===== src/rtl/debounce_pkg.sv =====
// ============================================================================
// Module  : debounce_pkg
// Brief   : State encoding and timing constants for the push-button debouncer.
// Revision: 1.0 - initial release
// ============================================================================
`default_nettype none

package debounce_pkg;

    // Codes are explicit so the debug bus can expose the state directly.
    typedef enum logic [1:0] {
        IDLE         = 2'd0,
        WAIT_PRESS   = 2'd1,
        PRESSED      = 2'd2,
        WAIT_RELEASE = 2'd3
    } db_state_t;

    localparam int DEBOUNCE_CYCLES_DEFAULT = 500000;
    localparam int DEBOUNCE_CYCLES_SIM     = 4;

endpackage

`default_nettype wire


===== src/rtl/sync2.sv =====
// ============================================================================
// Module  : sync2
// Brief   : Two-flop synchronizer for asynchronous button and switch inputs.
// Revision: 1.0 - initial release
// ============================================================================
`default_nettype none

module sync2 (
    input  logic clk,
    input  logic rst,
    input  logic d,
    output logic q
);

    logic s1_d, s1_q;
    logic s2_d, s2_q;

    always_comb begin
        s1_d = d;
        s2_d = s1_q;
    end

    always_ff @(posedge clk) begin
        if (rst) begin
            s1_q <= 1'b0;
            s2_q <= 1'b0;
        end else begin
            s1_q <= s1_d;
            s2_q <= s2_d;
        end
    end

    assign q = s2_q;

endmodule

`default_nettype wire


===== src/rtl/button_debouncer.sv =====
// ============================================================================
// Module  : button_debouncer
// Brief   : Synchronizes and debounces a push-button into a clean press level
//           with registered press/release pulses and a debug state bus.
// Revision: 1.0 - initial release
// ============================================================================
`default_nettype none

module button_debouncer
    import debounce_pkg::*;
#(
    parameter int DEBOUNCE_CYCLES = DEBOUNCE_CYCLES_DEFAULT,
    parameter int CNT_WIDTH       = $clog2(DEBOUNCE_CYCLES)
) (
    input  logic       clk,
    input  logic       rst,
    input  logic       btn_raw,
    output logic       press,
    output logic       press_pulse,
    output logic       release_pulse,
    output logic [2:0] statePMOD
);

    localparam logic [CNT_WIDTH-1:0] CNT_LAST = CNT_WIDTH'(DEBOUNCE_CYCLES - 1);
    localparam logic [CNT_WIDTH-1:0] CNT_ONE  = CNT_WIDTH'(1);

    logic                 btn_sync;
    db_state_t            state_d, state_q;
    logic [CNT_WIDTH-1:0] cnt_d, cnt_q;
    logic                 press_d, press_q;
    logic                 press_pulse_d, press_pulse_q;
    logic                 release_pulse_d, release_pulse_q;
    logic                 cnt_done;

    sync2 u_sync (
        .clk (clk),
        .rst (rst),
        .d   (btn_raw),
        .q   (btn_sync)
    );

    assign cnt_done = (cnt_q == CNT_LAST);

    always_ff @(posedge clk) begin
        if (rst) begin
            state_q         <= IDLE;
            cnt_q           <= '0;
            press_q         <= 1'b0;
            press_pulse_q   <= 1'b0;
            release_pulse_q <= 1'b0;
        end else begin
            state_q         <= state_d;
            cnt_q           <= cnt_d;
            press_q         <= press_d;
            press_pulse_q   <= press_pulse_d;
            release_pulse_q <= release_pulse_d;
        end
    end

    // Counter stops at CNT_LAST, where the state leaves the wait state anyway.
    always_comb begin
        state_d = state_q;
        cnt_d   = '0;
        case (state_q)
            IDLE: begin
                if (btn_sync) state_d = WAIT_PRESS;
            end
            WAIT_PRESS: begin
                if (!btn_sync)     state_d = IDLE;
                else if (cnt_done) state_d = PRESSED;
                else               cnt_d   = cnt_q + CNT_ONE;
            end
            PRESSED: begin
                if (!btn_sync) state_d = WAIT_RELEASE;
            end
            WAIT_RELEASE: begin
                if (btn_sync)      state_d = PRESSED;
                else if (cnt_done) state_d = IDLE;
                else               cnt_d   = cnt_q + CNT_ONE;
            end
            default: state_d = IDLE;
        endcase
    end

    always_comb begin
        press_d         = press_q;
        press_pulse_d   = 1'b0;
        release_pulse_d = 1'b0;
        case (state_q)
            IDLE:    press_d = 1'b0;
            PRESSED: press_d = 1'b1;
            WAIT_PRESS: begin
                if (btn_sync && cnt_done) begin
                    press_d       = 1'b1;
                    press_pulse_d = 1'b1;
                end
            end
            WAIT_RELEASE: begin
                if (!btn_sync && cnt_done) begin
                    press_d         = 1'b0;
                    release_pulse_d = 1'b1;
                end
            end
            default: press_d = 1'b0;
        endcase
    end

    assign press         = press_q;
    assign press_pulse   = press_pulse_q;
    assign release_pulse = release_pulse_q;
    assign statePMOD     = {btn_sync, state_q};

endmodule

`default_nettype wire


===== config.mk =====
export PLATFORM = ihp-sg13g2
export DESIGN_NAME = button_debouncer
export DESIGN_NICKNAME = d
export VERILOG_FILES = /design/src/rtl/debounce_pkg.sv /design/src/rtl/sync2.sv /design/src/rtl/button_debouncer.sv
export SDC_FILE = /design/constraint.sdc
export NUM_CORES = 1
export LEC_CHECK = 0
export ABC_AREA = 1
export BUFFER_PORTS_ARGS = -buffer_cell sg13g2_buf_2
export CAP_MARGIN = 20
export CORE_UTILIZATION = 35
export DETAILED_ROUTE_END_ITERATION = 12
export SLEW_MARGIN = 20
export SYNTH_ARGS = -nofsm -noshare
export SYNTH_HDL_FRONTEND = slang
export SYNTH_SLANG_ARGS = --single-unit

===== constraint.sdc =====
create_clock -name clk -period 3.3 [get_ports clk]
set_input_delay 0.165 -clock clk [delete_from_list [all_inputs] [get_ports clk]]
set_output_delay 0.165 -clock clk [all_outputs]
set_load 0.02 [all_outputs]

==> results of run 1 <==
## Yosys cell counts
| cell | instances | area share [%] |
|---|---|---|
| inv_8 | 1 | 0.81 |
| o21ai_1 | 2 | 0.81 |
| nor2b_1 | 6 | 2.4 |
| nand2_1 | 11 | 3.6 |
| nor3_1 | 14 | 5.7 |
| and2_1 | 1 | 0.41 |
| nor2_2 | 2 | 0.98 |
| a21oi_1 | 3 | 1.2 |
| a221oi_1 | 1 | 0.65 |
| tiehi | 1 | 0.33 |
| nand2_2 | 1 | 0.49 |
| nand4_1 | 5 | 2.4 |
| nor3_2 | 5 | 3.7 |
| nand3_1 | 3 | 1.2 |
| and4_1 | 1 | 0.65 |
| buf_1 | 2 | 0.65 |
| inv_1 | 26 | 6.4 |
| dfrbpq_1 | 26 | 57 |
| nor2_1 | 29 | 9.4 |
| nor4_1 | 2 | 0.98 |
## registers in the layout, indices dropped and copies added (netlist names)
register,cells
cnt_q,19
state_q,2
press,1
press_pulse,1
release_pulse,1
u_sync.q,1
u_sync.s1_q,1
## routing by layer
layer   vias up  wire length (um)  global-route usage, %  share of wire, %
Metal1      521                 -                      -                 -
Metal2      373              1850                   10.1                60
Metal3       16              1200                   5.43                39
Metal4        0                28                      0              0.91
Metal5        -                 0                      0                 0
## placed cells by master, fill, tap and decap left out
cell / netlist / final
and2_1: 1 / 1
inv_8: 1 / 1
inv_1: 26 / 28
dfrbpq_1: 26 / 26
nand3_1: 3 / 3
nor3_2: 5 / 5
nor3_1: 14 / 14
o21ai_1: 2 / 2
and4_1: 1 / 1
nor2b_1: 6 / 6
nand4_1: 5 / 5
buf_1: 2 / 1
tiehi: 1 / 26
nand2_1: 11 / 11
a21oi_1: 3 / 3
nor4_1: 2 / 2
buf_4: 0 / 5
nand2_2: 1 / 1
nor2_1: 29 / 29
nor2_2: 2 / 2
a221oi_1: 1 / 1
buf_2: 0 / 8
## area by class of cell
cell class	count	area, sq um	area share, %
tie	26	189	7.38
inverter	27	160	6.24
multi-input combinational	86	773	30.2
sequential	26	1270	49.8
clock buffer	5	72.6	2.84
timing repair buffer	9	79.8	3.12
clock inverter	2	10.9	0.426
## path summary, 6_finish.rpt
path	start	end	slack, ps
hold / removal	btn_raw	u_sync.s1_q	110
setup reg to reg	cnt_q[2]	cnt_q[17]	1730
hold reg to reg	u_sync.s1_q	u_sync.q	270
setup / recovery	cnt_q[2]	cnt_q[17]	1730
## cells by family (layout without fill, tap and decap cells)
family | Yosys count | after routing | share of synthesized area (%)
AOI/OAI and AO/OA | 6 | 6 | 2.69
DFF | 26 | 26 | 57.2
other | 1 | 26 | 0.326
buffers and inverters | 29 | 43 | 7.82
and+or+nand+nor | 80 | 80 | 32.0
## critical path, delay by kind of cell, from the launching register on
family,cells,cell delay [ps]
AND/OR/NAND/NOR,9,1170
flip-flops,1,250
buffers and inverters,1,40
## metrics by stage
step / area [sq um] / hold WS (ps) / instances / utilization [%] / worst slack, ps
floorplan: 2410 / 218 / 167 / - / 1910
global placement: 2470 / 255 / 174 / 41.3 / 1800
detailed placement: 2470 / 261 / 174 / 41.3 / 1740
CTS: 2560 / 108 / 181 / 42.7 / 1730
global route: 2560 / 98.8 / 181 / 42.7 / 1510
finish: 2560 / 115 / 181 / 42.7 / 1730
## power by group
| group | internal, mW | total, mW | switching (mW) |
|---|---|---|---|
| clock | 0.0578 | 0.122 | 0.0642 |
| sequential | 0.426 | 0.427 | 0.000509 |
| combinational | 0.00226 | 0.00837 | 0.00610 |
==> impl_results.md, run 1 <==
- Outcome: complete, no violations
- Die height: 115 um
- Vias in the first global route: 908
- Starting density of the core: 37.2%
- Critical Path AT: 1650 ps
- Crit-path cells: inv_8, nor3_2, nand4_1, nor3_2, nand3_1, nor3_2, nand3_1, nor2_1, nor2_1, nor2_2
- Tmin final: 1570 ps
- Tapcell count: 0
- Fin crit share: 47.5%
- Port Buffers: 8
- Residual DRC count: 0
- DIE AREA: 0.0132 sq mm
- Sequential cell area fraction in the yosys report: 57.2%
- Most frequent CP cell: nor3_2
- Die width: 115 um
- Slew HR: 91.7%
- Final setup skew: 2.80 ps
- IO Count: 9
- Max Cap Viol: 0
- Clock sinks: 26
- Wire per inst: 17.0 um
- Clock Path Buffers: 2
- Cts repair resizes: 0
- Netlist cell types: 20
- Vias: 910
- Final Max Slew Viols: 0
- Critical path's slowest cell: dfrbpq_1
- Clock Root Buffer: buf_4
- Detailed placement HPWL: 2510 um
- Vias per cell: 5.03
- Hold Violations, Final: 0
- Hold buffers post-CTS: 0
- Post-route ant nets: 0
- Final wirelength: 3070 um
- Setup Fix Bufs, Post-CTS: 0
- Hold Crit Depth: 2
- Hold WC Path Type: in -> reg
- Critical path type: reg -> reg
- Gr usage total: 3.74%
- First-pass GRT wire length: 5270 um
- Worst Tran Pin Value: 209 ps
- Largest net degree at the start of global routing: 8
- Ant. Diodes: 0
- Global route overflow: 0
- Nets@finish: 184
- DRT iter0 DRCs: 67
- Synth warnings: 1
- Pre-Repair DR Iteration Count: 4
- Final setup fails: 0
- TritonCTS clock tree: built
- Pwr dens: 218 mW/mm^2
- Fillers: 388
- Synth-to-layout area growth: 14.8%
- Worst Path Max Fanout: 5
- Layout cell share with drive strength beyond 1: 12.2%
- Tot Pwr: 0.557 mW
- Clock H-tree levels: 2
- Post-Synthesis Cells: 142
- CP endpoint kind: flip-flop
- RSZ-0062 raised after global routing: no
- Worst VDD drop: 2.06 mV
- Antenna violations before repair: 0
- Static Leak: 219 nW
- CTS buffer count: 5
- Clock Pin Slew Worst Setup and Hold Paths: 50 ps
- Routability cong.: 0.473
- #FFs+latches synth: 26
- R2r worst-path depth: 10
- Max-fanout violation count: 0
- Worst-Skew Late Latency: 190 ps
- CP Data Required Time: 3380 ps
- Core Area: 0.00599 sq mm
- Core Rows: 20
- Max incr delay on CP: 250 ps
- Setup crit start kind: flip-flop
- Fmax achieved: 639 MHz
- TNS Setup: 0 ps
- Post-Syn Area: 0.00223 sq mm
- Synthesized area per cell: 15.7 sq um
No activity file was read; power rests on OpenSTA's default activity.
==> run 2: changes to the inputs <==
==> constraint.sdc (replaced) <==
create_clock -name clk -period 1.4 [get_ports clk]
set_input_delay 0.07 -clock clk [delete_from_list [all_inputs] [get_ports clk]]
set_output_delay 0.07 -clock clk [all_outputs]
set_load 0.02 [all_outputs]
==> run 2 against run 1 <==
Die area unchanged. Utilization up 1.4 points. Non-clock buffer count up 9. Global-route usage about the same. Sequential power up 140%. Power up 140%. Clock skew about the same. Via count up 3.3%.
==> impl_results.md, run 2 (synthesis gave the netlist of run 1 again) <==
- Largest net degree at the start of global routing: 8
- Worst-Skew Late Latency: 190 ps
- TritonCTS clock tree: built
- Critical Path AT: 1460 ps
- Final setup fails: 0
- Die width: 115 um
- DIE AREA: 0.0132 sq mm
- Worst setup slack after placement: 6.30 ps
- Synth-to-layout area growth: 18.6%
- First-pass GRT wire length: 5250 um
- Outcome: complete, no violations
- Global route overflow: 0
- Final setup skew: 2.99 ps
- CTS buffer count: 5
- Static Leak: 214 nW
- Multi-input gate area: 777 sq um
- Critical path type: reg -> reg
- Worst Tran Pin Value: 194 ps
- Clock Pin Slew Worst Setup and Hold Paths: 50 ps
- Clock sinks: 26
- Clock Path Buffers: 2
- Hold Violations, Final: 0
- Pre-Repair DR Iteration Count: 4
- Final Non-Filler Cells: 190
- Max Cap Viol: 0
- Gr usage total: 3.70%
- Commonest cells after routing, fill and taps aside: nor2_1 (28), inv_1 (27), tiehi (26)
- Tmin final: 1380 ps
- Area occupied by registers: 0.00128 sq mm
- Residual DRC count: 0
- IO Count: 9
- Detailed placement HPWL: 2420 um
- Clock H-tree levels: 2
- Hold WC Path Type: in -> reg
- Tot Pwr: 1.32 mW
- Starting density of the core: 37.2%
- Routability cong.: 0.473
- Placed Instances: 179
- Registers with the most flip-flops: cnt_q (19), state_q (2)
- CP Data Required Time: 1480 ps
- RSZ-0062 raised after global routing: yes
- Worst Path Max Fanout: 3
- Slew HR: 92.2%
- Core Area: 0.00599 sq mm
- Core Rows: 20
- Layout cell share with drive strength beyond 1: 14.7%
- R2r setup slk: 20 ps
- Vias per cell: 4.95
- Most flop-heavy register: cnt_q
- Fmax achieved: 722 MHz
- Vias in the first global route: 922
- Clock Root Buffer: buf_4
- Ant. Diodes: 0
- Commonest non-fill, non-tap cell in the layout: nor2_1
- Antenna violations before repair: 0
- Fin crit share: 98.9%
- Tapcell count: 0
- Worst VDD drop: 2.91 mV
- Fillers: 378
- Nets@finish: 193
- Hold buffers post-CTS: 0
- Final wirelength: 3110 um
- DRT iter0 DRCs: 41
- Post-route setup slack: 15.8 ps
- Setup crit start kind: flip-flop
- Die height: 115 um
- Pwr dens: 498 mW/mm^2
- Port Buffers: 8
- Vias: 940
- Final Max Slew Viols: 0
- Max reg flops: 19
- Post-route ant nets: 0
- CP endpoint kind: flip-flop
- Max-fanout violation count: 0
- Wire per inst: 16.3 um
-- run 2: final timing paths --
kind                                from     endpoint  cells after the start
worst max-delay path            cnt_q[0]    cnt_q[18]                     11
worst max register to register  cnt_q[0]    cnt_q[18]                     11
worst min-delay path             btn_raw  u_sync.s1_q                      2
worst min register to register  cnt_q[0]     cnt_q[0]                      1
-- run 2: critical path, stage by stage (launching register included) --
cell      delay [ps]
dfrbpq_2         200
nand2_2           70
nor3_2            80
nand4_1          160
nor3_2           130
nand3_1          150
nor3_2           100
nand3_1          100
buf_4            100
nor3_2            70
nor2b_1           60
nor2_2            50
-- run 2: power by group --
group	total, mW	internal (mW)	switching [mW]
registers	1.01	1.01	0.00124
logic	0.0195	0.00535	0.0141
clock network	0.289	0.136	0.153
-- run 2: cell type report --
| class | instances | share of cell area, % |
|---|---|---|
| clock buffers | 5 | 2.75 |
| clock inverters | 2 | 0.412 |
| inverters | 27 | 6.11 |
| multi-input cells | 86 | 29.4 |
| flip-flops and latches | 26 | 48.4 |
| tie cells | 26 | 7.14 |
| repair buffers | 18 | 5.84 |
-- run 2: routing by layer --
layer   track usage (%)  vias up  wire, um
Metal4                0        0        35
Metal1                -      542         -
Metal2             9.72      388      1830
Metal3             5.60       10      1230
Metal5                0        -         0
-- run 2: repair_timing --
item	in CTS	in global routing
pin swaps	1	4
setup buffers	1	3
gates resized for setup	1	4
endpoints found under the hold margin	0	0
setup endpoints to repair	3	6
-- run 2: per-stage QoR --
step           instance area, sq um  utilization, %  TNS (ps)  hold slack [ps]
3_3_place_gp                   2510            41.9         0              225
6_report                       2640            44.1         0             22.9
5_1_grt                        2640            44.1      -610             6.70
4_1_cts                        2600            43.5         0             14.8
3_5_place_dp                   2510            41.9         0              225
2_1_floorplan                  2410               -         0              123
==> run 3: changes to the inputs <==
--- a/config.mk
+++ b/config.mk
@@ -10,6 +10,7 @@
 export CAP_MARGIN = 20
 export CORE_UTILIZATION = 35
 export DETAILED_ROUTE_END_ITERATION = 12
+export REMOVE_ABC_BUFFERS = 1
 export SLEW_MARGIN = 20
 export SYNTH_ARGS = -nofsm -noshare
 export SYNTH_HDL_FRONTEND = slang
==> run 3 against run 2 <==
First-iteration DRC count up 44%. Sequential power is essentially flat. Clock-buffer cell count unchanged. Largest power group unchanged. Cell count is 1.1% higher. Clock skew rose by 1.2 ps. Non-clock buffer count is 2 higher. Critical path depth fell by 3. Clock power is essentially flat.
==> impl_results.md, run 3 (synthesis gave the netlist of run 1 again) <==
- Reg2reg start: cnt_q[2]
- Gr usage total: 3.90%
- Die height: 115 um
- Setup crit start kind: flip-flop
- Hold WC Path Type: in -> reg
- Clock Path Buffers: 2
- Port Buffers: 8
- Residual DRC count: 0
- Registers with the most flip-flops: cnt_q (19), state_q (2)
- Most flop-heavy register: cnt_q
- Vias in the first global route: 1000
- Core Rows: 20
- TritonCTS clock tree: built
- R2r setup slk: 20 ps
- Pre-Repair DR Iteration Count: 4
- Vias: 991
- Clock Pin Slew Worst Setup and Hold Paths: 50 ps
- Final wirelength: 3280 um
- Hold buffers post-CTS: 0
- DIE AREA: 0.0132 sq mm
- Synth-to-layout area growth: 18.9%
- Fillers: 381
- Slew HR: 92.4%
- Fin crit share: 98.4%
- Busiest layer in global routing: Metal2
- CTS buffer count: 5
- Tmin final: 1380 ps
- RSZ-0062 raised after global routing: yes
- CP Data Required Time: 1470 ps
- DRT iter0 DRCs: 59
- Worst Hold Endpoint: u_sync.s1_q
- Hold Violations, Final: 0
- Core Area: 0.00599 sq mm
- Worst setup slack after placement: 15.9 ps
- Final Max Slew Viols: 0
- Max reg flops: 19
- Metal2 Use GR: 10.3%
- Max-fanout violation count: 0
- Critical path type: reg -> reg
- Worst VDD drop: 5.81 mV
- Clock H-tree levels: 2
- Vias per cell: 5.16
- IO Count: 9
- Tapcell count: 0
- Post-route setup slack: 21.7 ps
- Outcome: complete, no violations
- Worst Path Max Fanout: 6
- Post-route ant nets: 0
- Layout cell share with drive strength beyond 1: 13.0%
- Nets@finish: 195
- Clock sinks: 26
- Max Cap Viol: 0
- R2r worst-path depth: 8
- Hold Crit Depth: 2
- Clock Root Buffer: buf_4
- Die width: 115 um
- Critical Path AT: 1450 ps
- Antenna violations before repair: 0
- Fin util: 44.2%
- Final setup fails: 0
- Fmax achieved: 726 MHz
- Commonest cells after routing, fill and taps aside: nor2_1 (29), inv_1 (28), tiehi (26)
- Worst-Skew Late Latency: 190 ps
- Metal3 Use GR: 5.88%
- Detailed placement HPWL: 2640 um
- WHS: 23.6 ps
- Ant. Diodes: 0
- Commonest non-fill, non-tap cell in the layout: nor2_1
- Routability cong.: 0.467
- Starting density of the core: 37.2%
- Pwr dens: 496 mW/mm^2
- Wire per inst: 17.1 um
- First-pass GRT wire length: 5510 um
- Final setup skew: 4.20 ps
- Critical R2R Capture: cnt_q[16]
- Worst Tran Pin Value: 190 ps
- Static Leak: 213 nW
- CP endpoint kind: flip-flop
- Global route overflow: 0
- Critical hold path startpoint: btn_raw
- Metal4 Use GR: 0%
- Largest net degree at the start of global routing: 9
## run 3: per-stage QoR
step           instance area, sq um  std cells  setup TNS, ps  power [mW]
2_1_floorplan                  2400        165              0        1.03
3_3_place_gp                   2510        179              0        1.04
3_5_place_dp                   2510        179              0        1.04
4_1_cts                        2600        187              0        1.33
5_1_grt                        2650        192           -669        1.36
6_report                       2650        192              0        1.31
## run 3: final cells by class
class | instances | area, sq um | share of cell area, %
tie cells | 26 | 189 | 7.12
repair buffers | 20 | 160 | 6.03
clock inverters | 2 | 10.9 | 0.411
inverters | 27 | 160 | 6.03
clock buffers | 5 | 72.6 | 2.74
multi-input cells | 86 | 780 | 29.5
flip-flops and latches | 26 | 1280 | 48.2
## run 3: repair_timing
| action | 4_1_cts | 5_1_grt |
|---|---|---|
| endpoints found under the setup margin | 1 | 6 |
| setup buffers | 1 | 5 |
| pin swaps | 2 | 9 |
| gates resized for setup | 1 | 2 |
## run 3: routing by layer
layer	up-vias	wire length (um)	part of all wire (%)
Metal1	545	-	-
Metal2	426	1930	59
Metal3	20	1270	39
Metal4	0	83	2.5
Metal5	-	0	0
## run 3: worst max-delay path by stage
stage	slack, ps	to	startpoint
floorplan	10	cnt_q[17]	cnt_q[2]
global placement	70	cnt_q[16]	cnt_q[2]
CTS	7	cnt_q[18]	cnt_q[0]
finish	20	cnt_q[16]	cnt_q[2]
global route	-160	cnt_q[18]	cnt_q[0]
detailed placement	20	cnt_q[18]	cnt_q[2]
## run 3: power by group
part	switching (mW)	total, mW	internal, mW
logic	0.0146	0.0200	0.00535
clock network	0.151	0.288	0.136
registers	0.00125	1.01	1.01
total	0.167	1.31	1.15
## run 3: critical path, cell delays in order, from the launching register on
cell	delay, ps
dfrbpq_2	220
inv_8	30
nor3_2	90
nand4_1	150
nor3_2	130
nand4_1	170
nor3_2	210
nand4_1	170
a21oi_1	90
